**src/rtl/alu_pkg.sv**
```systemverilog
// Shared definitions for the sequential ALU: opcodes, FSM states and
// the iteration-counter width helper used by the multiply/divide unit.
package alu_pkg;

    localparam logic [3:0] OP_ADD = 4'h0;
    localparam logic [3:0] OP_SUB = 4'h1;
    localparam logic [3:0] OP_MUL = 4'h2;
    localparam logic [3:0] OP_DIV = 4'h3;
    localparam logic [3:0] OP_AND = 4'h4;
    localparam logic [3:0] OP_OR  = 4'h5;
    localparam logic [3:0] OP_XOR = 4'h6;
    localparam logic [3:0] OP_NOT = 4'h7;
    localparam logic [3:0] OP_SHL = 4'h8;
    localparam logic [3:0] OP_SHR = 4'h9;
    localparam logic [3:0] OP_CMP = 4'hA;

    typedef enum logic [1:0] {
        S_IDLE,
        S_RUN,
        S_DONE
    } state_t;

    function automatic int cnt_w(input int w);
        return (w > 1) ? $clog2(w) : 1;
    endfunction

endpackage

```
**src/rtl/seq_muldiv.sv**
```systemverilog
// Iterative datapath: shift-add multiply / restoring divide, one bit per
// enabled step. Ports: start loads operands, step iterates, last flags the
// final iteration, result is {hi,lo} product or {remainder,quotient}.
module seq_muldiv
    import alu_pkg::*;
#(
    parameter int WIDTH = 4
) (
    input  logic               clk,
    input  logic               rst_n,
    input  logic               ena,
    input  logic               start,
    input  logic               step,
    input  logic               is_div,
    input  logic [WIDTH-1:0]   a,
    input  logic [WIDTH-1:0]   b,
    output logic               last,
    output logic [2*WIDTH-1:0] result
);

    localparam int CW = cnt_w(WIDTH);
    localparam int RW = 2 * WIDTH;

    logic [RW-1:0]    acc_q, acc_d;
    logic [WIDTH-1:0] opnd_q, opnd_d;
    logic             div_q, div_d;
    logic [CW-1:0]    cnt_q, cnt_d;

    logic [WIDTH:0]   mul_sum;
    logic [WIDTH:0]   div_sh;
    logic [WIDTH:0]   div_diff;

    always_comb begin
        acc_d  = acc_q;
        opnd_d = opnd_q;
        div_d  = div_q;
        cnt_d  = cnt_q;
        // MUL: acc = {partial high, multiplier bits still to consume}
        mul_sum = {1'b0, acc_q[RW-1:WIDTH]}
                + (acc_q[0] ? {1'b0, opnd_q} : {(WIDTH+1){1'b0}});
        // DIV: acc = {partial remainder, dividend bits / quotient bits}
        div_sh   = {acc_q[RW-1:WIDTH], acc_q[WIDTH-1]};
        div_diff = div_sh - {1'b0, opnd_q};
        if (ena) begin
            if (start) begin
                acc_d  = is_div ? {{WIDTH{1'b0}}, a} : {{WIDTH{1'b0}}, b};
                opnd_d = is_div ? b : a;
                div_d  = is_div;
                cnt_d  = '0;
            end else if (step) begin
                cnt_d = cnt_q + 1'b1;
                if (div_q) begin
                    if (div_diff[WIDTH]) begin
                        acc_d = {div_sh[WIDTH-1:0], acc_q[WIDTH-2:0], 1'b0};
                    end else begin
                        acc_d = {div_diff[WIDTH-1:0], acc_q[WIDTH-2:0], 1'b1};
                    end
                end else begin
                    acc_d = {mul_sum, acc_q[WIDTH-1:1]};
                end
            end
        end
    end

    always_ff @(posedge clk or negedge rst_n) begin
        if (!rst_n) begin
            acc_q  <= '0;
            opnd_q <= '0;
            div_q  <= 1'b0;
            cnt_q  <= '0;
        end else begin
            acc_q  <= acc_d;
            opnd_q <= opnd_d;
            div_q  <= div_d;
            cnt_q  <= cnt_d;
        end
    end

    assign last   = (cnt_q == CW'(WIDTH - 1));
    assign result = acc_q;

endmodule

```
**src/rtl/seq_alu.sv**
```systemverilog
// Sequential ALU: accepts a/b/opcode on start in IDLE, returns a registered
// 2*WIDTH result with flags and a done pulse. Ports: clk, rst_n, ena, start,
// a, b, opcode in; busy, done, result, flag_zero/carry/ovf/dz out.
module seq_alu
    import alu_pkg::*;
#(
    parameter int WIDTH = 4
) (
    input  logic               clk,
    input  logic               rst_n,
    input  logic               ena,
    input  logic               start,
    input  logic [WIDTH-1:0]   a,
    input  logic [WIDTH-1:0]   b,
    input  logic [3:0]         opcode,
    output logic               busy,
    output logic               done,
    output logic [2*WIDTH-1:0] result,
    output logic               flag_zero,
    output logic               flag_carry,
    output logic               flag_ovf,
    output logic               flag_dz
);

    localparam int RW = 2 * WIDTH;
    localparam logic [WIDTH-1:0] W_B = WIDTH'(WIDTH);

    state_t           state_q, state_d;
    logic [WIDTH-1:0] a_q, a_d;
    logic [WIDTH-1:0] b_q, b_d;
    logic [3:0]       op_q, op_d;
    logic [RW-1:0]    result_q, result_d;
    logic             fz_q, fz_d;
    logic             fc_q, fc_d;
    logic             fo_q, fo_d;
    logic             fd_q, fd_d;
    logic             done_q, done_d;

    logic             md_start, md_step, md_last;
    logic [RW-1:0]    md_result;

    logic [WIDTH:0]   add_s, sub_s;
    logic [WIDTH-1:0] shamt;
    logic             launch_md;
    logic [RW-1:0]    res_n;
    logic             c_n, o_n, dz_n;

    seq_muldiv #(.WIDTH(WIDTH)) u_muldiv (
        .clk    (clk),
        .rst_n  (rst_n),
        .ena    (ena),
        .start  (md_start),
        .step   (md_step),
        .is_div (opcode == OP_DIV),
        .a      (a),
        .b      (b),
        .last   (md_last),
        .result (md_result)
    );

    // Result of the latched operation, consumed in DONE.
    always_comb begin
        add_s = {1'b0, a_q} + {1'b0, b_q};
        sub_s = {1'b0, a_q} - {1'b0, b_q};
        shamt = b_q % W_B;
        res_n = '0;
        c_n   = 1'b0;
        o_n   = 1'b0;
        dz_n  = 1'b0;
        case (op_q)
            OP_ADD: begin
                res_n = {{WIDTH{1'b0}}, add_s[WIDTH-1:0]};
                c_n   = add_s[WIDTH];
                o_n   = (a_q[WIDTH-1] == b_q[WIDTH-1])
                      && (add_s[WIDTH-1] != a_q[WIDTH-1]);
            end
            OP_SUB: begin
                res_n = {{WIDTH{1'b0}}, sub_s[WIDTH-1:0]};
                c_n   = sub_s[WIDTH];
                o_n   = (a_q[WIDTH-1] != b_q[WIDTH-1])
                      && (sub_s[WIDTH-1] != a_q[WIDTH-1]);
            end
            OP_MUL: begin
                res_n = md_result;
                o_n   = |md_result[RW-1:WIDTH];
            end
            OP_DIV: begin
                if (b_q == '0) begin
                    res_n = {a_q, {WIDTH{1'b1}}};
                    dz_n  = 1'b1;
                end else begin
                    res_n = md_result;
                end
            end
            OP_AND: res_n = {{WIDTH{1'b0}}, a_q & b_q};
            OP_OR:  res_n = {{WIDTH{1'b0}}, a_q | b_q};
            OP_XOR: res_n = {{WIDTH{1'b0}}, a_q ^ b_q};
            OP_NOT: res_n = {{WIDTH{1'b0}}, ~a_q};
            OP_SHL: res_n = {{WIDTH{1'b0}}, a_q << shamt};
            OP_SHR: res_n = {{WIDTH{1'b0}}, a_q >> shamt};
            OP_CMP: res_n = {{(RW-3){1'b0}},
                             a_q > b_q, a_q == b_q, a_q < b_q};
            default: res_n = '0;
        endcase
    end

    assign launch_md = (opcode == OP_MUL)
                     || ((opcode == OP_DIV) && (b != '0));

    always_comb begin
        state_d  = state_q;
        a_d      = a_q;
        b_d      = b_q;
        op_d     = op_q;
        result_d = result_q;
        fz_d     = fz_q;
        fc_d     = fc_q;
        fo_d     = fo_q;
        fd_d     = fd_q;
        done_d   = done_q;
        md_start = 1'b0;
        md_step  = 1'b0;
        if (ena) begin
            // done is registered off DONE so it holds through a stall.
            done_d = (state_q == S_DONE);
            unique case (state_q)
                S_IDLE: begin
                    if (start) begin
                        a_d  = a;
                        b_d  = b;
                        op_d = opcode;
                        if (launch_md) begin
                            md_start = 1'b1;
                            state_d  = S_RUN;
                        end else begin
                            state_d = S_DONE;
                        end
                    end
                end
                S_RUN: begin
                    md_step = 1'b1;
                    if (md_last) begin
                        state_d = S_DONE;
                    end
                end
                S_DONE: begin
                    result_d = res_n;
                    fz_d     = (res_n == '0);
                    fc_d     = c_n;
                    fo_d     = o_n;
                    fd_d     = dz_n;
                    state_d  = S_IDLE;
                end
                default: state_d = S_IDLE;
            endcase
        end
    end

    always_ff @(posedge clk or negedge rst_n) begin
        if (!rst_n) begin
            state_q  <= S_IDLE;
            a_q      <= '0;
            b_q      <= '0;
            op_q     <= '0;
            result_q <= '0;
            fz_q     <= 1'b0;
            fc_q     <= 1'b0;
            fo_q     <= 1'b0;
            fd_q     <= 1'b0;
            done_q   <= 1'b0;
        end else begin
            state_q  <= state_d;
            a_q      <= a_d;
            b_q      <= b_d;
            op_q     <= op_d;
            result_q <= result_d;
            fz_q     <= fz_d;
            fc_q     <= fc_d;
            fo_q     <= fo_d;
            fd_q     <= fd_d;
            done_q   <= done_d;
        end
    end

    assign busy       = (state_q != S_IDLE);
    assign done       = done_q;
    assign result     = result_q;
    assign flag_zero  = fz_q;
    assign flag_carry = fc_q;
    assign flag_ovf   = fo_q;
    assign flag_dz    = fd_q;

endmodule

```
**config.mk**
```make
export PLATFORM = ihp-sg13g2
export DESIGN_NAME = seq_alu
export DESIGN_NICKNAME = d
export VERILOG_FILES = /design/src/rtl/alu_pkg.sv /design/src/rtl/seq_muldiv.sv /design/src/rtl/seq_alu.sv
export SDC_FILE = /design/constraint.sdc
export NUM_CORES = 1
export LEC_CHECK = 0
export BUFFER_PORTS_ARGS = -buffer_cell sg13g2_buf_4
export CORE_MARGIN = 20
export CORE_UTILIZATION = 30
export CTS_CLUSTER_DIAMETER = 30
export DETAILED_ROUTE_END_ITERATION = 16
export PLACE_DENSITY = 0.47
export SLEW_MARGIN = 25
export SYNTH_ARGS = -nofsm -noshare
export SYNTH_HDL_FRONTEND = slang
export SYNTH_HIERARCHICAL = 1
export SYNTH_SLANG_ARGS = --single-unit
```
**constraint.sdc**
```tcl
create_clock -name clk -period 1.5 [get_ports clk]
set_input_delay 0.3 -clock clk [delete_from_list [all_inputs] [get_ports clk]]
set_output_delay 0.3 -clock clk [all_outputs]
set_load 0.005 [all_outputs]
```
; Yosys cells after proc, flatten, opt, wreduce, memory -nomap -nowiden
; Index checks and enable logic that the tools add are counted.
[word_totals]
register_bits = 42
in_bits = 16
output_inout_bits = 14
[op_classes]
n_addsub = 5
order_cmp = 2
eq_ne = 22
shift = 2
muxes = 25
bitwise = 4
n_reduce_logical = 17
[op_table]
columns = cell, count
row1 = case mux 8 bit (11 select lines), 1
row2 = two-way mux 8 bit, 5
row3 = equality test 4 x 2 -> 1 bit (second input constant), 4
row4 = equality test 4 x 3 -> 1 bit (second input constant), 4
row5 = equality test 4 bit (second input constant), 3
row6 = two-way mux 4 bit, 3
row7 = two-way mux 2 bit, 5
row8 = logical NOT 4 bit, 2
row9 = logical NOT 8 bit, 1
row10 = two-way mux 1 bit, 8
row11 = AND reduction 2 bit, 3
row12 = AND reduction 3 bit, 2
row13 = adder 4 x 4 -> 5 bit, 1
row14 = adder 4 x 5 -> 5 bit, 1
row15 = subtractor 4 x 4 -> 5 bit, 1
row16 = subtractor 5 x 4 -> 5 bit, 1
row17 = bitwise AND 4 bit, 1
row18 = equality test 2 bit (second input constant), 2
row19 = equality test 4 x 1 -> 1 bit (second input constant), 1
row20 = equality test 4 bit, 1
row21 = greater-than comparator 4 bit, 1
row22 = < comparator 4 bit, 1
row23 = inequality test 2 bit (second input constant), 2
row24 = NOT 4 bit, 1
row25 = other kinds (17), 22

; Depth between registers and ports, before layout
; Gate-level depths: netlist of run 1.
[logic_depth]
ltp_word = 9
mapped_depth = 9

; Modules after synthesis
; Netlist of run 1, hierarchy kept.
[by_module_without_submodules]
columns = mod, instances, cells_each, area_per_inst_um2, seq_area_each_um2
row1 = seq_alu, 1, 262, 3733.6, 1322.7
row2 = seq_muldiv, 1, 169, 2246.1, 734.8

; Worst setup path after synthesis of run 1
; OpenSTA, ideal clock, no wires.
[synth_timing]
kind = input port to flip-flop
startpoint = input port start
endpoint = register u_muldiv.div_q
arrival_ns = 1.427
path_slack_ns = -0.046
path_stages = 7
path_cell_list = nor2b_1 > and2_1 > buf_1 > nor2b_1 > buf_1 > nand2_1 > mux2_1
[synth_between]
elab_chain_len = 4
[synth_lines]
columns = item, line_no
row1 = "start, declared", seq_alu.sv:12  ; input logic start,
row2 = two-way mux 1 bit, seq_alu.sv:128  ; if (start) begin
row3 = two-way mux 1 bit, seq_alu.sv:126  ; unique case (state_q)
row4 = two-way mux 1 bit, seq_alu.sv:123  ; if (ena) begin
row5 = via md_start, seq_alu.sv:39  ; logic md_start, md_step, md_last;
row6 = AND reduction 2 bit (no source line), --
row7 = "end signal, assigned", seq_muldiv.sv:74  ; div_q <= div_d;
row8 = "end, declared", seq_muldiv.sv:26  ; logic div_q, div_d;
; The timed path passes the listed nets, and every way through them passes these cells.
; A chain may end at the register's enable or synchronous reset.

; Final worst setup path of run 1
[layout_timing]
startpoint = register op_q[1]
endpoint = register fz_q, in the netlist flag_zero
[layout_between]
elab_chain_len = 3
word_cells_on_any_way = 13
cone_classes = 10 x eq/ne / 1 x mux / 2 x reduce/logical
[layout_lines]
columns = item, line_no
row1 = "start, declared", seq_alu.sv:31  ; logic [3:0] op_q, op_d;
row2 = "start signal, assigned", seq_alu.sv:175  ; op_q <= op_d;
row3 = equality test 4 bit (tied with other cells), seq_alu.sv:70  ; case (op_q)
row4 = case mux 8 bit (11 select lines) (*), seq_alu.sv:70
row5 = logical NOT 8 bit (*), seq_alu.sv:148  ; fz_d = (res_n == '0);
row6 = "end signal, assigned", seq_alu.sv:177  ; fz_q <= fz_d;
row7 = "end, declared", seq_alu.sv:33  ; logic fz_q, fz_d;
; Mark *: on every way between the ends. The rest lies on a longest branch, timed or not.

==> flow_metrics.py, run 1 <==
metrics = {
    "placement": {
        "dp_hpwl_um": 10900,
        "io_buffers": 29,
        "dp_cells": 504,
        "place_area_mm2": 0.00666,
        "globalplace.congestion": 0.494,
    },
    "setup_path": {
        "reg2reg_slack_ns": 0.12,
        "start_kind": "register",
        "path_max_fanout": 8,
        "worstPathRequired_ns": 1.54,
        "reg2reg_depth": 9,
        "arrival_ns": 1.42,
        "cp-end-kind": "register",
        "r2r_end": "flag_zero",
        "path_class": "reg -> reg",
        "reg2reg_from": "op_q[1]",
    },
    "cells_and_area": {
        "nets": 534,
        "synthToLayoutAreaGrowth_pct": 16.0,
        "fillers": 1305,
        "fin_cells": 522,
        "fin_util_pct": 36.3,
        "drive_above_1_share_pct": 12.5,
        "diodes": 0,
        "finalInstanceArea_mm2": 0.00694,
    },
    "logic_synthesis": {
        "post_synth_num_cell_types": 36,
        "ys_top_cells_by_count": "o21ai_1, nand2_1, dfrbpq_1, a21oi_1, inv_1",
        "syn-mean-instance-area_um2": 13.9,
        "synth_area_mm2": 0.00598,
        "synth_xor_area_share_pct": 4.61,
        "synthMuxAreaShare_pct": 6.10,
        "synth_comb_area_leader": "simple AND/OR/NAND/NOR gates",
        "yosysMostFrequentCell": "o21ai_1",
        "synth_compound_area_share_pct": 20.6,
        "netlist_instances": 431,
        "synth_simple_gate_area_share_pct": 26.3,
        "synth_top_area_share_pct": 34.4,
        "synth_top_flop_cell": "dfrbpq_1",
        "ys_ff_latch": 42,
        "yosysWarnings": 4,
        "yosysSeqAreaShare_pct": 34.4,
        "synth_area_leaders": "dfrbpq_1, o21ai_1, nand2_1",
        "synth_top_area_cell": "dfrbpq_1",
        "syn-num-nets": 447,
    },
    "route": {
        "via_per_inst": 6.28,
        "vias": 3278,
        "drc": 0,
        "wl_per_cell_um": 26.1,
        "routed_wl_um": 13600,
        "ant_nets": 0,
        "drt-pass1-iter-count": 4,
        "drt_iter0_drc": 141,
    },
    "clock_network": {
        "clock_sinks": 42,
        "clock_latency_ns": 0.17,
        "cts_tree": "built",
        "clk_pin_slew_ns": 0.03,
        "clockBufferDepth": 2,
        "clockRootBuffer": "buf_8",
        "cts_buffers": 9,
        "htreeDepth": 3,
    },
    "pwr": {
        "p_clk_share_pct": 14.4,
        "ir_worst_vdd_uv": 40200,
        "p_leak_nw": 786,
        "p_int_mw": 3.50,
        "p_total_mw": 5.27,
        "p_sw_share_pct": 33.4,
        "power.switching_mw": 1.76,
        "pwr-share-seq_pct": 42.3,
        "powerDensity_mw_per_mm2": 759,
        "power.share.combinational_pct": 43.3,
    },
    "global_routing": {
        "grt_pass1_wl_um": 21400,
        "gr-total-overflow": 0,
        "grt_pass1_vias": 3328,
        "grt_max_degree": 9,
        "grt_use_total_pct": 5.63,
        "antenna_found_initial": 0,
    },
    "min_path": {
        "hold_path_depth": 2,
        "worst_hold_path.endpoint": "result[3]",
        "hp-start": "result[3]",
        "hold_class": "reg -> reg",
    },
    "floorplan": {
        "die_h_um": 181,
        "start_util_pct": 31.2,
        "num_rows": 36,
        "die_w_um": 181,
        "dieArea_mm2": 0.0328,
        "core_mm2": 0.0191,
        "io_pins": 30,
        "nWellTaps": 0,
    },
    "timing": {
        "setup_viol": 0,
        "setup_tns_ns": 0,
        "finalCritPeriodShare_pct": 92.0,
        "drv_slew": 0,
        "min_period_ns": 1.38,
        "clock_skew_ns": 0.00245,
        "fmax_mhz": 725,
        "worstMarginPinSlew_ns": 0.295,
        "drv_fanout": 0,
        "relSlewSlack_pct": 88.2,
        "hold_viol": 0,
    },
    "run": {
        "maxCapViolCount": 0,
    },
    "status": {
        "status": "complete, no violations",
    },
}
stage by stage:
stage	hold slack (ns)	setup WS, ns
after floorplan	0.270	0.0321
after global placement	0.280	0.0384
after detailed placement	0.283	0.0509
after CTS	0.288	0.0532
after global routing	0.289	-0.00310
final	0.285	0.120
cell families after synthesis:
| family | after synthesis |
|---|---|
| AO/OA/AOI/OAI | 124 |
| AND/OR/NAND/NOR | 177 |
| multiplexers | 19 |
| XOR/XNOR | 19 |
| buffers and inverters | 50 |
| flip-flops | 42 |
power groups by stage:
stage | logic [mW] | clock network [mW] | registers, mW
after global placement | 2.23 | 0 | 2.23
after global routing | 2.51 | 0.824 | 2.27
after floorplan | 1.63 | 0 | 2.12
after CTS | 2.24 | 0.779 | 2.22
after detailed placement | 2.23 | 0 | 2.23
final | 2.28 | 0.759 | 2.23
repair_timing:
action                                  CTS  global route
endpoints found under the setup margin    0             3
gates resized for setup                   0             5
setup buffers                             0             4
hold buffers                              0             0
state kept, by name, summed over array words and instances (netlist names):
name and cells:
u_muldiv/opnd_q 4, u_muldiv/cnt_q 2, state_q 2, done 1, u_muldiv/result 8, u_muldiv/div_q 1, op_q 4, flag_zero 1
a_q 4, flag_carry 1, b_q 4, result 8, flag_ovf 1, flag_dz 1
worst max-delay path: stages (launching register included):
cell	delay, ns
dfrbpq_1	0.25
buf_8	0.12
buf_1	0.09
nor3_1	0.04
a221oi_1	0.13
or2_1	0.10
nand4_1	0.13
a21oi_1	0.14
nand4_1	0.14
o21ai_1	0.10
per-layer routing:
layer	share of wire, %	wire (um)	up-vias	track usage, %
Metal5	0	0	-	0
Metal2	57	7790	1496	15.2
Metal4	2.2	297	0	0
Metal3	41	5530	66	8.16
Metal1	-	-	1716	-
cells in the final DEF (no fill, tap or decap), types with 7 or more instances in the layout:
cell type / n
o21ai_1: 64
buf_1: 60
nand2_1: 56
dfrbpq_1: 40
buf_4: 31
inv_1: 29
a21oi_1: 27
nor2_1: 21
mux2_1: 18
nand2b_1: 17
nand3_1: 17
nor2b_1: 16
a22oi_1: 15
xnor2_1: 15
buf_8: 13
and2_1: 10
a21o_1: 10
buf_2: 8
a221oi_1: 7
worst max path at each step:
stage / from / end
4_1_cts: op_q[0] / flag_zero
3_3_place_gp: op_q[0] / flag_zero
2_1_floorplan: start / u_muldiv/div_q
3_5_place_dp: opcode[1] / u_muldiv/result[7]
6_report: op_q[1] / flag_zero
5_1_grt: b_q[0] / flag_zero
cell type report:
| class | instances | area [um^2] | area share [%] |
|---|---|---|---|
| Inverter | 23 | 125 | 1.80 |
| Clock inverter | 6 | 32.7 | 0.471 |
| Sequential cell | 42 | 2060 | 29.7 |
| Timing Repair Buffer | 103 | 1050 | 15.2 |
| Clock buffer | 9 | 212 | 3.06 |
| Multi-Input combinational cell | 339 | 3460 | 49.8 |
Power figures use the tool's default switching activity.
==> run 2, diff against run 1 <==
PLACE_DENSITY = 0.49   (was 0.47)
==> run 2 against run 1 <==
Against the previous run: die area did not move; wire length down 0.54%; first-iteration DRC count increased by 24%; global-route usage grew 0.12 points; hold slack worse by 0.0033 ns; fmax grew 0.75%; final area is 0.21% lower; sequential power about the same; clock power grew 0.9%; sequential share of layout area increased by 0.062 points; via count up 1.3%.
==> flow_metrics.py, run 2 (synthesized netlist as in run 1, its figures left out) <==
metrics = {
    "route": {
        "drc": 0,
        "vias": 3321,
        "drt_iter0_drc": 175,
        "drt-pass1-iter-count": 4,
        "wl_per_cell_um": 26.1,
        "via_per_inst": 6.41,
        "ant_nets": 0,
        "routed_wl_um": 13500,
    },
    "pwr": {
        "powerDensity_mw_per_mm2": 759,
        "p_leak_nw": 788,
        "ir_worst_vdd_uv": 7710,
    },
    "setup_path": {
        "reg2reg_depth": 7,
        "r2r_end": "flag_zero",
        "arrival_ns": 1.41,
        "reg2reg_slack_ns": 0.13,
        "crit_family": "compound AO/OA/AOI/OAI gates",
        "worstPathRequired_ns": 1.54,
        "path_cells": "buf_1, a21oi_2, o21ai_1, xnor2_1, a221oi_1, nand4_1, o21ai_1",
        "cp-end-kind": "register",
        "path_class": "reg -> reg",
        "path_max_fanout": 8,
        "start_kind": "register",
        "cpPeakStageDelay_ns": 0.28,
        "critPathBufInv": 1,
        "reg2reg_from": "b_q[1]",
        "cp_common_cell": "o21ai_1",
        "cp_slowest_cell": "dfrbpq_1",
    },
    "floorplan": {
        "core_mm2": 0.0191,
        "io_pins": 30,
        "dieArea_mm2": 0.0328,
        "num_rows": 36,
        "die_h_um": 181,
        "nWellTaps": 0,
        "die_w_um": 181,
        "start_util_pct": 31.2,
    },
    "min_path": {
        "hold_path_depth": 2,
        "hold_class": "reg -> reg",
        "worst_hold_path.endpoint": "flag_zero",
        "hp-start": "flag_zero",
    },
    "timing": {
        "drv_slew": 0,
        "setup_tns_ns": 0,
        "min_period_ns": 1.37,
        "finalCritPeriodShare_pct": 91.3,
        "fmax_mhz": 730,
        "rsz0062_at_grt": "false",
        "clock_skew_ns": 0.00276,
        "setup_viol": 0,
        "drv_fanout": 0,
        "hold_viol": 0,
        "relSlewSlack_pct": 90.0,
        "worstMarginPinSlew_ns": 0.251,
    },
    "cells_and_area": {
        "nets": 530,
        "synthToLayoutAreaGrowth_pct": 15.8,
        "fin_util_pct": 36.2,
        "drive_above_1_share_pct": 12.5,
        "layout_commonest_cell": "o21ai_1",
        "layout_common_cells": "o21ai_1, nand2_1, buf_1",
        "diodes": 0,
        "fillers": 1297,
    },
    "global_routing": {
        "antenna_found_initial": 0,
        "gr-total-overflow": 0,
        "grt_use_total_pct": 5.74,
        "grt_pass1_wl_um": 22000,
        "grt_pass1_vias": 3396,
        "grt_max_degree": 9,
    },
    "clock_network": {
        "clock_sinks": 42,
        "htreeDepth": 3,
        "clockBufferDepth": 2,
        "clk_pin_slew_ns": 0.03,
        "cts_tree": "built",
        "clockRootBuffer": "buf_8",
        "hold_buffers": 0,
        "clock_latency_ns": 0.17,
        "cts_buffers": 9,
    },
    "placement": {
        "globalplace.congestion": 0.495,
        "dp_hpwl_um": 10900,
        "io_buffers": 29,
    },
    "run": {
        "maxCapViolCount": 0,
    },
    "status": {
        "status": "complete, no violations",
    },
}
[run 2: cell count changes in the layout (fill, tap and decap cells not counted), sizes merged]
cell and delta:
buf -4
[run 2: worst max-delay path by stage]
stage,from,endpoint,slack [ns],cells after the start
after detailed placement,opcode[1],u_muldiv/result[5],0.007,11
after floorplan,start,u_muldiv/div_q,0.03,7
after global routing,a_q[0],flag_zero,0.003,9
after CTS,a_q[1],flag_zero,0.10,8
after global placement,opcode[1],u_muldiv/result[3],0.03,10
final,b_q[1],flag_zero,0.13,7
[run 2: final cells by class]
class	count	area (um^2)	area share, %
Multi-Input combinational cell	339	3450	49.8
Clock buffer	9	212	3.07
Timing Repair Buffer	99	1050	15.1
Sequential cell	42	2060	29.8
Inverter	23	125	1.81
Clock inverter	6	32.7	0.472
[run 2: per-stage QoR]
stage	area [um^2]	total power, mW	instances	hold WS [ns]	setup WS [ns]
detailed placement	6650	4.46	502	0.279	0.00731
CTS	6900	5.26	517	0.276	0.103
global route	6930	5.63	518	0.279	0.00335
floorplan	5980	3.75	431	0.270	0.0321
finish	6930	5.26	518	0.282	0.130
global placement	6650	4.46	502	0.274	0.0293
[run 2: power breakdown]
part | total (mW) | switching (mW) | internal [mW]
clock | 0.766 | 0.312 | 0.453
sequential | 2.21 | 0.255 | 1.96
combinational | 2.28 | 1.19 | 1.09
[run 2: repair_timing]
item,4_1_cts,5_1_grt
setup endpoints to repair,0,2
setup buffers,0,1
gates resized for setup,0,2
[run 2: routing by layer]
metal	part of all wire [%]	up-vias	global-route usage [%]	wire length, um
Metal4	4.2	2	0.191	567
Metal1	-	1704	-	-
Metal5	0.0074	-	0	1
Metal2	56	1527	15.5	7590
Metal3	40	88	8.15	5380
[run 2: worst reg2reg max path: cells and delay by family, from the launching register on]
kind | cells | stage delay (ns)
buf+inv | 1 | 0.16
compound gates | 4 | 0.57
flops | 1 | 0.28
simple gates | 1 | 0.13
xor+xnor | 1 | 0.11
==> run 3, diff against run 2 <==
BUFFER_PORTS_ARGS = -buffer_cell sg13g2_buf_2   (was -buffer_cell sg13g2_buf_4)
==> run 3 against run 2 <==
Against the previous run: non-clock buffer count is 1 higher; sequential power hardly changed; final area is 2.1% lower; wire length is 1.2% lower; hold slack hardly changed; sequential cell count stayed put; via count is 2.3% lower; die area stayed put; sequential share of layout area is 0.62 points higher; clock power hardly changed; combinational power is 2% lower; largest cell class unchanged.
==> flow_metrics.py, run 3 (synthesized netlist as in run 1, its figures left out) <==
metrics = {
    "cells_and_area": {
        "drive_above_1_share_pct": 12.3,
        "fin_cells": 519,
        "synthToLayoutAreaGrowth_pct": 13.3,
        "finalInstanceArea_mm2": 0.00678,
        "nets": 531,
        "diodes": 0,
        "layout_commonest_cell": "o21ai_1",
        "fin_util_pct": 35.4,
        "layout_common_cells": "o21ai_1, buf_1, nand2_1",
    },
    "route": {
        "vias": 3244,
        "via_per_inst": 6.25,
        "drc": 0,
        "wl_metal2_um": 7550,
        "routed_wl_um": 13400,
        "dr_wl_metal4_um": 238,
        "metal3_length_um": 5570,
        "wl_per_cell_um": 25.8,
        "drt-pass1-iter-count": 4,
        "ant_nets": 0,
        "drt_iter0_drc": 183,
    },
    "min_path": {
        "hp-start": "flag_zero",
        "hold_class": "reg -> reg",
        "hold_path_depth": 2,
        "worst_hold_path.endpoint": "flag_zero",
    },
    "timing": {
        "hold_viol": 0,
        "rsz0062_at_grt": "true",
        "min_period_ns": 1.37,
        "drv_fanout": 0,
        "setup_tns_ns": 0,
        "setup_viol": 0,
        "worst_slack_ns": 0.126,
        "fmax_mhz": 728,
        "whs_ns": 0.282,
        "drv_slew": 0,
        "clock_skew_ns": 0.00241,
        "relSlewSlack_pct": 87.8,
        "worstMarginPinSlew_ns": 0.305,
        "finalCritPeriodShare_pct": 91.6,
    },
    "setup_path": {
        "reg2reg_depth": 8,
        "cp-end-kind": "register",
        "start_kind": "register",
        "path_class": "reg -> reg",
        "arrival_ns": 1.43,
        "r2r_end": "result[2]",
        "reg2reg_from": "b_q[1]",
        "path_max_fanout": 8,
        "reg2reg_slack_ns": 0.13,
        "worstPathRequired_ns": 1.56,
    },
    "global_routing": {
        "grt_pass1_vias": 3396,
        "grt_max_degree": 9,
        "grt_use_total_pct": 5.59,
        "antenna_found_initial": 0,
        "gr-total-overflow": 0,
        "grt_pass1_wl_um": 21400,
    },
    "floorplan": {
        "die_w_um": 181,
        "dieArea_mm2": 0.0328,
        "die_h_um": 181,
        "num_rows": 36,
        "nWellTaps": 0,
        "start_util_pct": 31.2,
        "io_pins": 30,
        "core_mm2": 0.0191,
    },
    "placement": {
        "place_ws_ns": 0.0110,
        "globalplace.congestion": 0.497,
        "place_area_mm2": 0.00651,
        "io_buffers": 29,
        "dp_hpwl_um": 10800,
        "dp_cells": 502,
    },
    "pwr": {
        "ir_worst_vdd_uv": 13600,
        "powerDensity_mw_per_mm2": 767,
        "p_total_mw": 5.20,
        "p_leak_nw": 794,
    },
    "run": {
        "maxCapViolCount": 0,
    },
    "clock_network": {
        "clk_pin_slew_ns": 0.03,
        "hold_buffers": 0,
        "clock_latency_ns": 0.18,
        "htreeDepth": 3,
        "cts_tree": "built",
        "clockRootBuffer": "buf_8",
        "clockBufferDepth": 2,
        "clock_sinks": 42,
        "cts_buffers": 9,
    },
    "status": {
        "status": "complete, no violations",
    },
}
-- run 3: area by class of cell --
class	count	area, um^2
Clock inverter	6	32.7
Multi-Input combinational cell	339	3460
Clock buffer	9	212
Fill cell	1316	12400
Sequential cell	42	2060
Timing Repair Buffer	100	893
Inverter	23	125
-- run 3: critical path, cell delays in order (launching register included) --
cell and delay, ns:
dfrbpq_1 0.26, buf_8 0.13, buf_1 0.07, xnor2_1 0.14, nand4_1 0.16, nand2b_1 0.07
a21o_1 0.08, nand4_1 0.17, mux2_1 0.16
-- run 3: worst max-delay path by stage --
stage	endpoint	startpoint	cells after the start
after global routing	result[2]	a_q[0]	7
after detailed placement	u_muldiv/result[7]	opcode[1]	11
after global placement	u_muldiv/result[3]	opcode[1]	10
after CTS	flag_zero	a_q[1]	8
after floorplan	u_muldiv/div_q	start	7
final	result[2]	b_q[1]	8
-- run 3: what timing repair did --
action / in CTS / in global routing
setup buffers: 0 / 2
endpoints found under the setup margin: 0 / 2
hold endpoints to repair: 0 / 0
gates resized for setup: 0 / 3
-- run 3: power by group --
| part | switching (mW) | internal [mW] |
|---|---|---|
| Combinational | 1.20 | 1.03 |
| Clock | 0.316 | 0.453 |
| Sequential | 0.246 | 1.96 |
-- run 3: per-layer routing --
metal   up-vias  share of wire, %  GRT usage, %
Metal1     1704                 -             -
Metal5        -              0.23             0
Metal4        2               1.8             0
Metal3       47                42          8.31
Metal2     1491                56          14.8
